This run uses the IHP SG13G2 PDK with a modified .lib file. The gates' delay, capacitance and power values were changed, so the results differ from those of the original IHP SG13G2. The other PDK files (.lef, .gds, wire RC) are unchanged.

==> src/rtl/tut3_verilog_regincr_pkg.sv <==
//------------------------------------------------------------------------
// tut3_verilog_regincr_pkg
//------------------------------------------------------------------------
// Shared definitions for the registered-incrementer result queue.
//   c_msg_nbits     : width of a result message (registered-incrementer output)
//   c_default_depth : default number of queue entries
//   msg_t           : message type, c_msg_nbits wide
//   count_nbits()   : width of an occupancy counter for a given depth
//------------------------------------------------------------------------

package tut3_verilog_regincr_pkg;

  localparam int unsigned c_msg_nbits     = 9;
  localparam int unsigned c_default_depth = 4;

  typedef logic [c_msg_nbits-1:0] msg_t;

  // Occupancy runs 0..depth inclusive, so one bit more than the pointer.
  function automatic int unsigned count_nbits(input int unsigned depth);
    return $clog2(depth) + 1;
  endfunction

endpackage

==> src/rtl/tut3_verilog_regincr_queue_dpath.sv <==
//------------------------------------------------------------------------
// tut3_verilog_regincr_queue_dpath
//------------------------------------------------------------------------
// Storage for the result queue: a register array with one synchronous
// write port and one combinational read port. Entries are not reset;
// validity is tracked by the control logic in the top level.
//
// Ports:
//   clk     : clock, writes on rising edge
//   wr_en   : write enable
//   wr_addr : write entry index
//   wr_data : write data
//   rd_addr : read entry index
//   rd_data : entry contents at rd_addr (combinational)
//------------------------------------------------------------------------

module tut3_verilog_regincr_queue_dpath
  import tut3_verilog_regincr_pkg::*;
#(
  parameter int unsigned p_nbits = c_msg_nbits,
  parameter int unsigned p_depth = c_default_depth
)(
  input  logic                       clk,
  input  logic                       wr_en,
  input  logic [$clog2(p_depth)-1:0] wr_addr,
  input  logic [p_nbits-1:0]         wr_data,
  input  logic [$clog2(p_depth)-1:0] rd_addr,
  output logic [p_nbits-1:0]         rd_data
);

  localparam int unsigned c_addr_nbits = $clog2(p_depth);

  logic [p_nbits-1:0] entry_data [p_depth];

  genvar gi;
  generate
    for (gi = 0; gi < p_depth; gi = gi + 1) begin : g_entry
      logic [p_nbits-1:0] entry_reg;

      always_ff @(posedge clk) begin
        if (wr_en && (wr_addr == c_addr_nbits'(gi))) begin
          entry_reg <= wr_data;
        end
      end

      assign entry_data[gi] = entry_reg;
    end
  endgenerate

  assign rd_data = entry_data[rd_addr];

endmodule

==> src/rtl/tut3_verilog_regincr_result_queue.sv <==
//------------------------------------------------------------------------
// tut3_verilog_regincr_result_queue
//------------------------------------------------------------------------
// FIFO that captures results from the registered-incrementer stage. The
// producer has no back-pressure: a result arriving while the queue is full
// (and nothing leaves that cycle) is dropped and the sticky overflow flag
// is raised until the next reset.
//
// Build option:
//   TUT3_VERILOG_REGINCR_RESULT_QUEUE_BYPASS_EN
//     When defined, an incoming result is presented on deq_* in the same
//     cycle while the queue is empty. If the consumer takes it, it is not
//     stored; otherwise it is stored as usual. When undefined, there is no
//     combinational path from enq_* to deq_*.
//
// Ports:
//   clk      : clock, all state updates on rising edge
//   reset    : synchronous, active-high reset
//   enq_val  : a result is present this cycle
//   enq_msg  : result value
//   deq_val  : head entry valid
//   deq_rdy  : consumer accepts the head
//   deq_msg  : head value (0 when deq_val=0)
//   count    : current occupancy, 0..p_depth
//   overflow : sticky, at least one result was dropped
//------------------------------------------------------------------------

module tut3_verilog_regincr_result_queue
  import tut3_verilog_regincr_pkg::*;
#(
  parameter int unsigned p_nbits = c_msg_nbits,
  parameter int unsigned p_depth = c_default_depth
)(
  input  logic                     clk,
  input  logic                     reset,
  input  logic                     enq_val,
  input  logic [p_nbits-1:0]       enq_msg,
  output logic                     deq_val,
  input  logic                     deq_rdy,
  output logic [p_nbits-1:0]       deq_msg,
  output logic [$clog2(p_depth):0] count,
  output logic                     overflow
);

  localparam int unsigned c_addr_nbits  = $clog2(p_depth);
  localparam int unsigned c_count_nbits = count_nbits(p_depth);
  localparam logic [c_count_nbits-1:0] c_full = c_count_nbits'(p_depth);

  logic [c_addr_nbits-1:0]  wr_ptr_reg,   wr_ptr_next;
  logic [c_addr_nbits-1:0]  rd_ptr_reg,   rd_ptr_next;
  logic [c_count_nbits-1:0] count_reg,    count_next;
  logic                     overflow_reg, overflow_next;

  logic               not_empty;
  logic               full;
  logic               stored_fire;
  logic               bypass;
  logic               enq_accept;
  logic               enq_drop;
  logic [p_nbits-1:0] rd_data;

  assign not_empty   = (count_reg != '0);
  assign full        = (count_reg == c_full);
  // A dequeue only consumes storage when the head comes from the array.
  assign stored_fire = not_empty && deq_rdy;

`ifdef TUT3_VERILOG_REGINCR_RESULT_QUEUE_BYPASS_EN
  // Empty queue: the incoming result is shown directly; if the consumer
  // takes it this cycle it never touches storage.
  assign bypass  = !not_empty && enq_val && deq_rdy;
  assign deq_val = not_empty || enq_val;
  assign deq_msg = not_empty ? rd_data : (enq_val ? enq_msg : '0);
`else
  assign bypass  = 1'b0;
  assign deq_val = not_empty;
  assign deq_msg = not_empty ? rd_data : '0;
`endif

  // A full queue still accepts when the head leaves in the same cycle.
  assign enq_accept = enq_val && !bypass && (!full || stored_fire);
  assign enq_drop   = enq_val && full && !stored_fire;

  always_comb begin
    wr_ptr_next   = wr_ptr_reg;
    rd_ptr_next   = rd_ptr_reg;
    count_next    = count_reg;
    overflow_next = overflow_reg || enq_drop;

    // Pointer width equals log2(depth), so natural overflow is the wrap.
    if (enq_accept) begin
      wr_ptr_next = wr_ptr_reg + c_addr_nbits'(1);
    end
    if (stored_fire) begin
      rd_ptr_next = rd_ptr_reg + c_addr_nbits'(1);
    end

    case ({enq_accept, stored_fire})
      2'b10:   count_next = count_reg + c_count_nbits'(1);
      2'b01:   count_next = count_reg - c_count_nbits'(1);
      default: count_next = count_reg;
    endcase
  end

  always_ff @(posedge clk) begin
    if (reset) begin
      wr_ptr_reg   <= '0;
      rd_ptr_reg   <= '0;
      count_reg    <= '0;
      overflow_reg <= 1'b0;
    end else begin
      wr_ptr_reg   <= wr_ptr_next;
      rd_ptr_reg   <= rd_ptr_next;
      count_reg    <= count_next;
      overflow_reg <= overflow_next;
    end
  end

  // Storage writes are gated by enq_accept, which is only a don't-care
  // during reset because the pointers and count are cleared anyway.
  tut3_verilog_regincr_queue_dpath #(
    .p_nbits (p_nbits),
    .p_depth (p_depth)
  ) dpath (
    .clk     (clk),
    .wr_en   (enq_accept),
    .wr_addr (wr_ptr_reg),
    .wr_data (enq_msg),
    .rd_addr (rd_ptr_reg),
    .rd_data (rd_data)
  );

  assign count    = count_reg;
  assign overflow = overflow_reg;

endmodule

==> config.mk <==
export PLATFORM = ihp-sg13g2
export DESIGN_NAME = tut3_verilog_regincr_result_queue
export DESIGN_NICKNAME = d
export VERILOG_FILES = /design/src/rtl/tut3_verilog_regincr_pkg.sv /design/src/rtl/tut3_verilog_regincr_queue_dpath.sv /design/src/rtl/tut3_verilog_regincr_result_queue.sv
export SDC_FILE = /design/constraint.sdc
export NUM_CORES = 1
export LEC_CHECK = 0
export ABC_AREA = 1
export ABC_CLOCK_PERIOD_IN_PS = 800
export BUFFER_PORTS_ARGS = -buffer_cell sg13g2_buf_2
export CAP_MARGIN = 20
export CORE_MARGIN = 20
export CORE_UTILIZATION = 53
export DETAILED_ROUTE_END_ITERATION = 7
export LIB_FILES = /design/modified/sg13g2_stdcell_typ_1p20V_25C.lib
export PLACE_DENSITY = 0.83
export SLEW_MARGIN = 0
export SYNTH_ARGS = -nofsm -noshare
export SYNTH_HDL_FRONTEND = slang
export SYNTH_HIERARCHICAL = 1
export SYNTH_SLANG_ARGS = --single-unit
==> constraint.sdc <==
create_clock -name clk -period 0.8 [get_ports clk]
set_input_delay 0.16 -clock clk [delete_from_list [all_inputs] [get_ports clk]]
set_output_delay 0.16 -clock clk [all_outputs]
set_load 0.02 [all_outputs]
==> ihp-sg13g2_excerpts/config.mk <==
# Some lines of ihp-sg13g2/config.mk
# A value set with ?= is a default, which the design's own settings replace.
export DONT_USE_CELLS += \
sg13g2_lgcp_1 \
sg13g2_sighold \
sg13g2_slgcp_1 \
sg13g2_dfrbp_2
export MIN_ROUTING_LAYER    ?= Metal2
export MAX_ROUTING_LAYER    ?= Metal5
==> ihp-sg13g2_excerpts/tech.lef <==
# Some lines of ihp-sg13g2/lef/sg13g2_tech.lef
LAYER Metal1
  TYPE ROUTING ;
  DIRECTION HORIZONTAL ;
  PITCH 0.42 ;
  WIDTH 0.16 ;
END Metal1
LAYER Metal2
  TYPE ROUTING ;
  DIRECTION VERTICAL ;
  PITCH 0.48 ;
  WIDTH 0.20 ;
END Metal2
LAYER Metal3
  TYPE ROUTING ;
  DIRECTION HORIZONTAL ;
  PITCH 0.42 ;
  WIDTH 0.20 ;
END Metal3
LAYER Metal4
  TYPE ROUTING ;
  DIRECTION VERTICAL ;
  PITCH 0.48 ;
  WIDTH 0.20 ;
END Metal4
LAYER Metal5
  TYPE ROUTING ;
  DIRECTION HORIZONTAL ;
  PITCH 0.42 ;
  WIDTH 0.20 ;
END Metal5
# Some lines of ihp-sg13g2/lef/sg13g2_stdcell.lef
SITE CoreSite
  CLASS CORE ;
  SIZE 0.48 BY 3.78 ;
END CoreSite
==> ihp-sg13g2_excerpts/setRC.tcl <==
# Some lines of ihp-sg13g2/setRC.tcl
# kohm/um and pF/um, for estimates until the routed wires are extracted.
set_layer_rc -layer Metal2 -resistance 2.53519E-03 -capacitance 1.69121E-04
set_layer_rc -layer Metal3 -resistance 1.54329E-03 -capacitance 1.82832E-04
set_layer_rc -layer Metal4 -resistance 6.31424E-04 -capacitance 1.66454E-04
set_layer_rc -layer Metal5 -resistance 6.84051E-04 -capacitance 8.57431E-05
set_wire_rc -signal -resistance 2.07259E-03 -capacitance 1.73072E-04
set_wire_rc -clock -resistance 2.48603E-03 -capacitance 1.44812E-04
==> ihp-sg13g2_excerpts/modified/cells.lib <==
/* modified .lib (not the original values) */
/* Excerpt of the modified library that the flow read. It holds, for a selection of cell families,
   the type with the most total area after synthesis (run 1). Some cells of the worst setup path
   after synthesis (run 1) are included. Some of that path's arcs have their delay table, with only
   the index points near the path's slews and loads. The other tables are samples, cut to their
   first index points. Everything else is left out. */
/* /design/modified/sg13g2_stdcell_typ_1p20V_25C.lib (modified) */
library (sg13g2_stdcell_typ_1p20V_25C) {
  delay_model : table_lookup;
  capacitive_load_unit (1,pf);
  leakage_power_unit : "1pW";
  time_unit : "1ns";
  voltage_unit : "1V";
  nom_voltage : 1.2;
  power_lut_template (POWER_7x7ds1) {
    variable_1 : input_transition_time;
    variable_2 : total_output_net_capacitance;
  }
  lu_table_template (TIMING_DELAY_7x7ds1) {
    variable_1 : input_net_transition;
    variable_2 : total_output_net_capacitance;
  }
  power_lut_template (passive_POWER_7x1ds1) {
    variable_1 : input_transition_time;
  }
  cell (sg13g2_a21oi_1) {
    area : 9.072;
    cell_leakage_power : 132.793;
    pin (Y) {
      direction : "output";
      function : "!((A1*A2)+B1)";
      max_capacitance : 0.3;
    }
    pin (A1) {
      direction : "input";
      capacitance : 0.00337559;
    }
    pin (A2) {
      direction : "input";
      capacitance : 0.00341543;
    }
    pin (B1) {
      direction : "input";
      capacitance : 0.00322368;
    }
  }
  cell (sg13g2_a21oi_2) {
    area : 14.5152;
    pin (Y) {
      direction : "output";
      function : "!((A1*A2)+B1)";
      max_capacitance : 0.6;
      timing () {
        related_pin : "A2";
        timing_sense : negative_unate;
        timing_type : combinational;
        cell_rise (TIMING_DELAY_7x7ds1) {
          index_1 ("0.0186, 0.0966");
          index_2 ("0.001, 0.0468");
          values ( \
            "0.0372266, 0.135578", \
            "0.0573405, 0.159765" \
          );
        }
      }
    }
    pin (A1) {
      direction : "input";
      capacitance : 0.0065106;
    }
    pin (A2) {
      direction : "input";
      capacitance : 0.00680991;
    }
    pin (B1) {
      direction : "input";
      capacitance : 0.00631692;
    }
  }
  cell (sg13g2_and2_1) {
    area : 9.072;
    cell_leakage_power : 85.3182;
    pin (X) {
      direction : "output";
      function : "(A*B)";
      max_capacitance : 0.3;
      timing () {
        related_pin : "A";
        timing_sense : positive_unate;
        timing_type : combinational;
        cell_rise (TIMING_DELAY_7x7ds1) {
          index_1 ("0.0186, 0.0966, 0.174");
          index_2 ("0.001, 0.0234, 0.039");
          values ( \
            "0.051712, 0.105364, 0.139452", \
            "0.07682, 0.131231, 0.16526", \
            "0.0932966, 0.148352, 0.182557" \
          );
        }
      }
    }
    pin (A) {
      direction : "input";
      capacitance : 0.00292394;
    }
    pin (B) {
      direction : "input";
      capacitance : 0.00291654;
    }
  }
  cell (sg13g2_buf_4) {
    area : 14.5152;
    pin (X) {
      direction : "output";
      function : "A";
      max_capacitance : 1.2;
      timing () {
        related_pin : "A";
        timing_sense : positive_unate;
        timing_type : combinational;
        cell_fall (TIMING_DELAY_7x7ds1) {
          index_1 ("0.0186, 0.0966, 0.174");
          index_2 ("0.001, 0.0936");
          values ( \
            "0.0424623, 0.0861193", \
            "0.0678947, 0.112237", \
            "0.084677, 0.130438" \
          );
        }
      }
    }
    pin (A) {
      direction : "input";
      capacitance : 0.00392428;
    }
  }
  cell (sg13g2_buf_8) {
    area : 23.5872;
    cell_leakage_power : 630.348;
    pin (X) {
      direction : "output";
      function : "A";
      max_capacitance : 2.4;
      timing () {
        related_pin : "A";
        timing_sense : positive_unate;
        timing_type : combinational;
        cell_rise (TIMING_DELAY_7x7ds1) {
          index_1 ("0.0186, 0.0966, 0.174");
          index_2 ("0.001, 0.1872, 0.312");
          values ( \
            "0.0379919, 0.0875235, 0.117353", \
            "0.0637014, 0.114033, 0.143761", \
            "0.0804277, 0.132094, 0.161758" \
          );
        }
      }
      internal_power () {
        related_pin : "A";
        rise_power (POWER_7x7ds1) {
          index_1 ("0.0186, 0.0966");
          index_2 ("0.001, 0.1872, 0.312");
          values ( \
            "0.0335845, 0.0374255, 0.0376198", \
            "0.0329229, 0.0355807, 0.0364997" \
          );
        }
      }
    }
    pin (A) {
      direction : "input";
      capacitance : 0.00907973;
    }
  }
  cell (sg13g2_dfrbpq_1) {
    area : 48.9888;
    cell_leakage_power : 306.31;
    pin (Q) {
      direction : "output";
      function : "IQ";
      max_capacitance : 0.3;
      timing () {
        related_pin : "CLK";
        timing_sense : non_unate;
        timing_type : rising_edge;
        cell_rise (TIMING_DELAY_7x7ds1) {
          index_1 ("0.0186, 0.0966");
          index_2 ("0.039, 0.0648");
          values ( \
            "0.243682, 0.309803", \
            "0.278883, 0.344674" \
          );
        }
      }
    }
    pin (CLK) {
      direction : "input";
      capacitance : 0.0034621;
      internal_power () {
        rise_power (passive_POWER_7x1ds1) {
          index_1 ("0.0186, 0.0966, 0.174");
          values ( \
            "0.00883744, 0.0085284, 0.00854952" \
          );
        }
      }
    }
    pin (D) {
      direction : "input";
      capacitance : 0.00177452;
    }
    pin (RESET_B) {
      direction : "input";
      capacitance : 0.00635832;
    }
    ff (IQ,IQN) {
      clear : "RESET_B'";
      clocked_on : "CLK";
      next_state : "D";
    }
  }
  cell (sg13g2_inv_1) {
    area : 5.4432;
    cell_leakage_power : 42.2121;
    pin (Y) {
      direction : "output";
      function : "!(A)";
      max_capacitance : 0.3;
      timing () {
        related_pin : "A";
        timing_sense : negative_unate;
        timing_type : combinational;
        cell_rise (TIMING_DELAY_7x7ds1) {
          index_1 ("0.0186, 0.0966, 0.174");
          index_2 ("0.001, 0.0234");
          values ( \
            "0.0180969, 0.0747093", \
            "0.0350534, 0.112094", \
            "0.0435242, 0.141706" \
          );
        }
      }
    }
    pin (A) {
      direction : "input";
      capacitance : 0.0030395;
    }
  }
  cell (sg13g2_nand2_1) {
    area : 7.2576;
    cell_leakage_power : 94.2449;
    pin (Y) {
      direction : "output";
      function : "!(A*B)";
      max_capacitance : 0.3;
      timing () {
        related_pin : "B";
        timing_sense : negative_unate;
        timing_type : combinational;
        cell_fall (TIMING_DELAY_7x7ds1) {
          index_1 ("0.0186, 0.0966");
          index_2 ("0.001, 0.0234");
          values ( \
            "0.0269969, 0.0986948", \
            "0.0459647, 0.127096" \
          );
        }
      }
      internal_power () {
        related_pin : "B";
        rise_power (POWER_7x7ds1) {
          index_1 ("0.0186, 0.0966, 0.174");
          index_2 ("0.001, 0.0234, 0.039");
          values ( \
            "0.00143861, 0.00154742, 0.00152922", \
            "0.00132611, 0.00144703, 0.00145086", \
            "0.0014119, 0.00140155, 0.00142892" \
          );
        }
      }
    }
    pin (A) {
      direction : "input";
      capacitance : 0.00378057;
    }
    pin (B) {
      direction : "input";
      capacitance : 0.00390134;
    }
  }
  cell (sg13g2_nand3_1) {
    area : 9.072;
    pin (Y) {
      direction : "output";
      function : "!(A*B*C)";
      max_capacitance : 0.3;
      timing () {
        related_pin : "B";
        timing_sense : negative_unate;
        timing_type : combinational;
        cell_fall (TIMING_DELAY_7x7ds1) {
          index_1 ("0.0186, 0.0966");
          index_2 ("0.001, 0.0234");
          values ( \
            "0.0410524, 0.145255", \
            "0.0610617, 0.17176" \
          );
        }
      }
    }
    pin (A) {
      direction : "input";
      capacitance : 0.0037725;
    }
    pin (B) {
      direction : "input";
      capacitance : 0.00394243;
    }
    pin (C) {
      direction : "input";
      capacitance : 0.00390271;
    }
  }
  cell (sg13g2_nor2_1) {
    area : 7.2576;
    cell_leakage_power : 87.8989;
    pin (Y) {
      direction : "output";
      function : "!(A+B)";
      max_capacitance : 0.3;
    }
    pin (A) {
      direction : "input";
      capacitance : 0.00465224;
    }
    pin (B) {
      direction : "input";
      capacitance : 0.00446616;
    }
  }
  cell (sg13g2_nor2_2) {
    area : 10.8864;
    pin (Y) {
      direction : "output";
      function : "!(A+B)";
      max_capacitance : 0.3;
      timing () {
        related_pin : "A";
        timing_sense : negative_unate;
        timing_type : combinational;
        cell_fall (TIMING_DELAY_7x7ds1) {
          index_1 ("0.0186, 0.0966, 0.174, 0.3294");
          index_2 ("0.001, 0.0234");
          values ( \
            "0.0250635, 0.0538659", \
            "0.0518233, 0.097484", \
            "0.0668742, 0.126975", \
            "0.0870734, 0.17017" \
          );
        }
      }
    }
    pin (A) {
      direction : "input";
      capacitance : 0.00887908;
    }
    pin (B) {
      direction : "input";
      capacitance : 0.00857461;
    }
  }
  cell (sg13g2_o21ai_1) {
    area : 9.072;
    cell_leakage_power : 124.107;
    pin (Y) {
      direction : "output";
      function : "!((A1+A2)*B1)";
      max_capacitance : 0.3;
      timing () {
        related_pin : "A1";
        timing_sense : negative_unate;
        timing_type : combinational;
        cell_rise (TIMING_DELAY_7x7ds1) {
          index_1 ("0.0186, 0.0966");
          index_2 ("0.001, 0.0234");
          values ( \
            "0.0721888, 0.241517", \
            "0.102976, 0.276515" \
          );
        }
      }
    }
    pin (A1) {
      direction : "input";
      capacitance : 0.00438302;
    }
    pin (A2) {
      direction : "input";
      capacitance : 0.00434278;
    }
    pin (B1) {
      direction : "input";
      capacitance : 0.00417252;
    }
  }
  cell (sg13g2_tiehi) {
    area : 7.2576;
    cell_leakage_power : 40.0656;
    pin (L_HI) {
      direction : "output";
      function : "1";
    }
  }
  cell (sg13g2_xnor2_1) {
    area : 14.5152;
    cell_leakage_power : 188.924;
    pin (Y) {
      direction : "output";
      function : "!(A^B)";
      max_capacitance : 0.3;
      timing () {
        related_pin : "A";
        timing_sense : non_unate;
        timing_type : combinational;
        cell_rise (TIMING_DELAY_7x7ds1) {
          index_1 ("0.0186, 0.0966, 0.174");
          index_2 ("0.001, 0.0234, 0.039");
          values ( \
            "0.0669072, 0.22929, 0.339907", \
            "0.100783, 0.268857, 0.379921", \
            "0.121828, 0.303031, 0.415055" \
          );
        }
      }
    }
    pin (A) {
      direction : "input";
      capacitance : 0.00601532;
    }
    pin (B) {
      direction : "input";
      capacitance : 0.00544449;
    }
  }
}
The following results are with the modified .lib, not the original.
[The excerpt's cells in the synthesized netlist (run 1)]
Instances and area
  dfrbpq_1: count 44, total area 2155.5 µm²
  nand2_1: count 149, total area 1081.4 µm²
  buf_8: count 11, total area 259.5 µm²
  inv_1: count 24, total area 130.6 µm²
  a21oi_1: count 14, total area 127.0 µm²
  and2_1: count 9, total area 81.6 µm²
  nand3_1: count 9, total area 81.6 µm²
  buf_4: count 5, total area 72.6 µm²
  a21oi_2: count 1, total area 14.5 µm²
  nor2_1: count 2, total area 14.5 µm²
  tiehi: count 2, total area 14.5 µm²
  xnor2_1: count 1, total area 14.5 µm²
  nor2_2: count 1, total area 10.9 µm²
  o21ai_1: count 1, total area 9.1 µm²
  other types (9): count 49, total area 522.5 µm²
  all cells: count 322, total area 4590.4 µm²

[Cell delays on the worst setup path before layout (run 1)]
No wires, ideal clock.
Launch
  kind: flip-flop to flip-flop
  clock arrival at the launching flip-flop: 0.0000 ns
Arc by arc
  dfrbpq_1: arc CLK -> Q, transitions rise -> rise, slew at the input 0.0000 ns, load 0.0398 pF, arc delay 0.2373 ns, output arrival 0.2373 ns
  nor2_2: arc A -> Y, transitions rise -> fall, slew at the input 0.1553 ns, load 0.0171 pF, arc delay 0.1040 ns, output arrival 0.3413 ns
  a21oi_2: arc A2 -> Y, transitions fall -> rise, slew at the input 0.0690 ns, load 0.0334 pF, arc delay 0.1218 ns, output arrival 0.4631 ns
  buf_8: arc A -> X, transitions rise -> rise, slew at the input 0.1196 ns, load 0.0462 pF, arc delay 0.0810 ns, output arrival 0.5441 ns
  nand3_1: arc B -> Y, transitions rise -> fall, slew at the input 0.0274 ns, load 0.0038 pF, arc delay 0.0562 ns, output arrival 0.6003 ns
  buf_4: arc A -> X, transitions fall -> fall, slew at the input 0.0436 ns, load 0.0335 pF, arc delay 0.0660 ns, output arrival 0.6663 ns
  nand2_1: arc A -> Y, transitions fall -> rise, slew at the input 0.0277 ns, load 0.0041 pF, arc delay 0.0264 ns, output arrival 0.6927 ns
  nand2_1: arc B -> Y, transitions rise -> fall, slew at the input 0.0244 ns, load 0.0018 pF, arc delay 0.0310 ns, output arrival 0.7237 ns
End of the path
  data arrival time: 0.7237 ns
  data required time: 0.6918 ns
  setup slack: -0.0318 ns

The following results are with the modified .lib, not the original.
==> results_dict.tcl, run 1 <==
set metrics [dict create \
    maxSlewHeadroom_pct 91.3 \
    setup_viol 50 \
    cts_root_buf "buf_4" \
    syn_area_um2 4590 \
    critPathMaxStageDelay_ps 170 \
    synth_top_area_share_pct 47.0 \
    period_needed_ps 907 \
    dr.pass1.iters 4 \
    grt_pass1_wl_um 14100 \
    ys_ff_latch 44 \
    drtAntennaViolNets 0 \
    nets 462 \
    max_freq_mhz 1100 \
    crit_type "register to output pin" \
    final_common_cell "nand2_2" \
    drv_fanout 0 \
    coreArea_um2 8050 \
    drt_iter0_drc 173 \
    initial_core_util_pct 57.0 \
    dpl.hpwl_um 6580 \
    reg2reg_depth 10 \
    n_antenna_cell 0 \
    critical-path-slowest-cell "dfrbpq_2" \
    die_y_um 133 \
    drc 0 \
    num_rows 23 \
    grt_pass1_vias 2341 \
    clk_pin_slew_ps 30 \
    powerDensity_nw_per_um2 940 \
    clockBufferDepth 2 \
    netlist_instances 322 \
    fin_skew_ps 3.25 \
    grt_overflow 0 \
    path_max_fanout 8 \
    failed_checks "negative setup slack" \
    via_per_inst 5.52 \
    outcome "complete, but fails checks" \
    path_cells "buf_8, inv_16, buf_16, nand2_2, nand2_2, nand2_2, nand2_2, and2_1, buf_2" \
    clock_latency_ps 160 \
    layout_common_cells "86 x nand2_2, 64 x nand2_1, 44 x tiehi, 40 x dfrbpq_1, 38 x buf_1" \
    gp_congestion 0.498 \
    arrival_ps 750 \
    rsz0062_at_grt "yes" \
    ys_warn_count 4 \
    cts_sinks 44 \
    cts_tree "done" \
    worstMarginPinSlew_ps 217 \
    end_kind "output pin" \
    largest_reg_flops 36 \
    synthToLayoutAreaGrowth_pct 38.7 \
    gr-usage-all-layers_pct 7.13 \
    ys_seq_area_share_pct 47.0 \
    p_leak_nw 130 \
    drive_gt1_share_pct 39.4 \
    drt_wl_total_um 9810 \
    tapcell.inserted 0 \
    synth.distinct_cells 23 \
    wl_metal2_um 5310 \
    r2r_start "count[1]" \
    post-route-util_pct 79.1 \
    metal3_length_um 3880 \
    htree_levels 3 \
    critical_path.endpoint "deq_msg[3]" \
    cp-start-kind "register" \
    io_pins 27 \
    fp.dieW_um 133 \
    rr_endpoint "dpath/g_entry[2].entry_reg[4]" \
    p_total_mw 5.98 \
    dr_wl_metal4_um 620 \
    hold_path.class "primary input to register" \
    r2r_slack_ps -100 \
    finalCritPeriodShare_pct 113 \
    ys.flop_type "dfrbpq_1" \
    holdWs_ps 136 \
    cts_made_buffers 9 \
    yosys.area.top_type "dfrbpq_1" \
    peakVddDrop_uv 12500 \
    vias 2505 \
    yosys-top-cells-area "dfrbpq_1 47%, nand2_1 24%, nand4_1 6.6%" \
    wl_per_cell_um 21.6 \
    worstSetupStartpoint "rd_ptr_reg[0]" \
    postLayoutSetupSlackWorst_ps -107 \
    postSynthAreaPerCell_um2 14.3 \
    port-buffer-count 26 \
    grt_max_degree 9 \
    dpl.cell_count 414 \
    die_area_um2 17700 \
    final-hold-violation-count 0 \
    cpMostUsedCell "nand2_2" \
    fin_cells 454 \
    slew_viol_final 0 \
    grt_antenna_before_repair 0 \
    cap_violations 0 \
    crit_required_ps 640 \
]
==> cell usage after synthesis, types with 5 or more instances <==
cell type / n
nand4_1: 28
a21oi_1: 14
inv_1: 24
nand2b_1: 11
dfrbpq_1: 44
nand3_1: 9
and2_1: 9
nand2_1: 149
buf_8: 11
buf_4: 5
==> timing repair <==
action                     4_1_cts  5_1_grt
resized for setup               32      106
hold buffers                     0        0
setup buffers                   12       13
setup endpoints to repair       26       52
pin swaps                       11       34
==> cell families (layout without fill, tap and decap cells) <==
group,after synthesis,count (layout),synth area share (%)
other cells,2,44,0.316
compound gates,16,16,3.28
xor+xnor,2,2,0.632
buf+inv,47,137,11.9
flops,44,44,47.0
simple gates,211,211,36.9
==> per-layer routing <==
layer	part of all wire, %	GRT usage [%]
Metal2	54	18.1
Metal3	40	10.9
Metal4	6.3	0.480
Metal5	0	0
==> worst max-delay path, delay by kind of cell (launching register included) <==
kind	cells	cell delay (ps)
and+or+nand+nor	5	210
buffers and inverters	4	200
DFF	1	170
==> metrics by stage <==
stage               TNS (ps)  setup slack [ps]  cell area [um^2]
floorplan                  0              10.4              4900
global placement           0              11.0              5260
detailed placement     -29.6             -14.6              5260
CTS                     -845              -105              5730
global route           -5330              -159              6370
finish                 -2340              -107              6370
==> where the power goes <==
group	internal, mW	total, mW	switching, mW
clock	0.581	1.17	0.586
sequential	2.91	3.21	0.293
combinational	0.669	1.61	0.943
total	4.16	5.98	1.82
==> cell type report <==
cell class / instances / area (um^2)
sequential: 44 / 2160
tie: 44 / 319
clock buffer: 16 / 210
multi-input combinational: 229 / 2210
inverter: 28 / 238
timing repair buffer: 93 / 1230
fill: 320 / 1690
==> worst min path at each step <==
stage	from	to	cells past startpoint
4_1_cts	reset	overflow	2
2_1_floorplan	reset	count[0]	1
6_report	reset	count[0]	2
3_3_place_gp	overflow	overflow	2
5_1_grt	reset	overflow	2
3_5_place_dp	overflow	overflow	2
(Power assumes the default switching activity.)
==> run 2: changes to the inputs <==
--- a/config.mk
+++ b/config.mk
@@ -5,12 +5,11 @@
 export SDC_FILE = /design/constraint.sdc
 export NUM_CORES = 1
 export LEC_CHECK = 0
-export ABC_AREA = 1
+export ABC_AREA = 0
 export ABC_CLOCK_PERIOD_IN_PS = 800
 export BUFFER_PORTS_ARGS = -buffer_cell sg13g2_buf_2
 export CAP_MARGIN = 20
-export CORE_MARGIN = 20
-export CORE_UTILIZATION = 53
+export CORE_UTILIZATION = 52
 export DETAILED_ROUTE_END_ITERATION = 7
 export LIB_FILES = /design/modified/sg13g2_stdcell_typ_1p20V_25C.lib
 export PLACE_DENSITY = 0.83
The following results are with the modified .lib, not the original.
==> results_dict.tcl, run 2 <==
set metrics [dict create \
    coreArea_um2 7150 \
    rsz0062_at_grt "yes" \
    synth_simple_gate_area_share_pct 10.7 \
    dpl.hpwl_um 4710 \
    hold_path.class "primary input to register" \
    num_rows 22 \
    pre_cts_ws_ps -29.6 \
    gp_congestion 0.475 \
    p_leak_nw 115 \
    drt_wl_total_um 6580 \
    synthTopCellsByCount "44 x dfrbpq_1, 38 x mux2_1, 13 x nor2b_1" \
    max_freq_mhz 1110 \
    crit_type "register to output pin" \
    syn_area_um2 3890 \
    ys_ff_latch 44 \
    yosys.area.top_type "dfrbpq_1" \
    die_y_um 122 \
    fin_area_um2 5220 \
    yosys-top-cells-area "dfrbpq_1 55%, mux2_1 18%, mux4_1 8.8%" \
    nets 283 \
    io_pins 27 \
    cts_root_buf "buf_4" \
    path_cells "buf_8, mux4_1, nor2b_2, buf_2" \
    htree_levels 3 \
    grt_max_degree 9 \
    grt_overflow 0 \
    drtAntennaViolNets 0 \
    period_needed_ps 904 \
    powerDensity_nw_per_um2 1010 \
    synth_comb_area_leader "multiplexers" \
    end_kind "output pin" \
    critPathMaxStageDelay_ps 180 \
    layout_common_cells "44 x tiehi, 40 x dfrbpq_1, 38 x mux2_1, 35 x buf_2, 20 x buf_4" \
    dr.pass1.iters 4 \
    ys.flop_type "dfrbpq_1" \
    finalCritPeriodShare_pct 113 \
    wl_per_cell_um 23.9 \
    n_antenna_cell 0 \
    drt_iter0_drc 57 \
    final_common_cell "tiehi" \
    outcome "complete, but fails checks" \
    netlist_instances 160 \
    ys_warn_count 4 \
    worstMarginPinSlew_ps 191 \
    synthMostInstantiatedCell "dfrbpq_1" \
    drv_fanout 0 \
    arrival_ps 740 \
    vias 1483 \
    setup_viol 46 \
    postLayoutSetupSlackWorst_ps -104 \
    fin_skew_ps 3.77 \
    via_per_inst 5.39 \
    grt_antenna_before_repair 0 \
    critical-path-top-delay-family "flip-flops" \
    failed_checks "negative setup slack" \
    tns_ps -2100 \
    clk_pin_slew_ps 30 \
    maxSlewHeadroom_pct 92.4 \
    clockBufferDepth 2 \
    clock_latency_ps 150 \
    port-buffer-count 26 \
    die_area_um2 14800 \
    fillers 304 \
    crit_buf_inv 2 \
    ys_seq_area_share_pct 55.4 \
    synth_compound_area_share_pct 2.89 \
    crit_required_ps 640 \
    drc 0 \
    critical-path-slowest-cell "dfrbpq_2" \
    synthMuxAreaShare_pct 26.5 \
    synth.distinct_cells 28 \
    peakVddDrop_uv 4790 \
    slew_viol_final 0 \
    synth_top_area_share_pct 55.4 \
    largest_reg_flops 36 \
    tapcell.inserted 0 \
    synthXorXnorAreaFrac_pct 0.373 \
    drive_gt1_share_pct 32.0 \
    cts_tree "done" \
    path_max_fanout 7 \
    cts_sinks 44 \
    cts_made_buffers 9 \
    cap_violations 0 \
    fp.dieW_um 122 \
    final-hold-violation-count 0 \
    postSynthAreaPerCell_um2 24.3 \
    grt_pass1_vias 1588 \
    cp-start-kind "register" \
    synthToLayoutAreaGrowth_pct 34.1 \
    gr-usage-all-layers_pct 6.40 \
    initial_core_util_pct 54.5 \
    place_area_um2 4690 \
    grt_pass1_wl_um 10100 \
]
-- run 2: cell types whose count changed in the layout (fill, tap and decap cells not counted), moves of 13 or more --
cell,change
nand2_1,-62
nand2_2,-86
mux2_1,+38
nand4_1,-28
inv_1,-13
buf_1,-22
-- run 2: kinds of logic (layout without fill, tap and decap cells) --
group | count (synthesis) | after routing
xor gates and xnor gates | 1 | 1
DFF | 44 | 44
muxes | 47 | 47
AOI/OAI and AO/OA | 11 | 11
other | 2 | 44
and+or+nand+nor | 39 | 39
buffers and inverters | 16 | 89
-- run 2: what timing repair did --
action                                 in CTS  in global routing
setup endpoints to repair                  46                 48
setup buffers                               9                  4
pin swaps                                   5                  3
endpoints found under the hold margin       0                  0
hold buffers                                0                  0
resized for setup                          24                 10
-- run 2: stage by stage --
step | utilization [%] | hold slack, ps | power [mW] | instances
CTS | 71.4 | 143 | 5.27 | 273
floorplan | - | 267 | 3.73 | 202
global placement | 65.6 | 247 | 3.97 | 250
finish | 73.1 | 157 | 5.28 | 275
detailed placement | 65.6 | 251 | 4.02 | 250
global route | 73.1 | 148 | 5.51 | 275
-- run 2: final timing paths --
kind                 startpoint                             to  slack [ps]  cells past startpoint
hold / removal            reset                  rd_ptr_reg[1]         160                      2
setup reg to reg       count[0]  dpath/g_entry[2].entry_reg[2]         -50                      7
hold reg to reg        overflow                       overflow         270                      2
setup / recovery  rd_ptr_reg[0]                     deq_msg[2]        -100                      4
-- run 2: where the power goes --
group,internal (mW),switching (mW),total [mW]
Clock,0.581,0.583,1.16
Sequential,2.96,0.247,3.21
Combinational,0.518,0.391,0.909
-- run 2: cell type report --
class	instances	area [um^2]	area share [%]
repair buffers	66	838	16.1
clock buffers	16	210	4.03
flip-flops and latches	44	2160	41.4
multi-input cells	98	1630	31.2
inverters	7	61.7	1.18
tie cells	44	319	6.12
-- run 2: per-layer routing --
metal	part of all wire, %	vias up	wire length (um)	track usage, %
Metal5	0	-	0	0
Metal3	41	23	2730	9.67
Metal1	-	803	-	-
Metal2	57	657	3760	16.8
Metal4	1.4	0	92	0
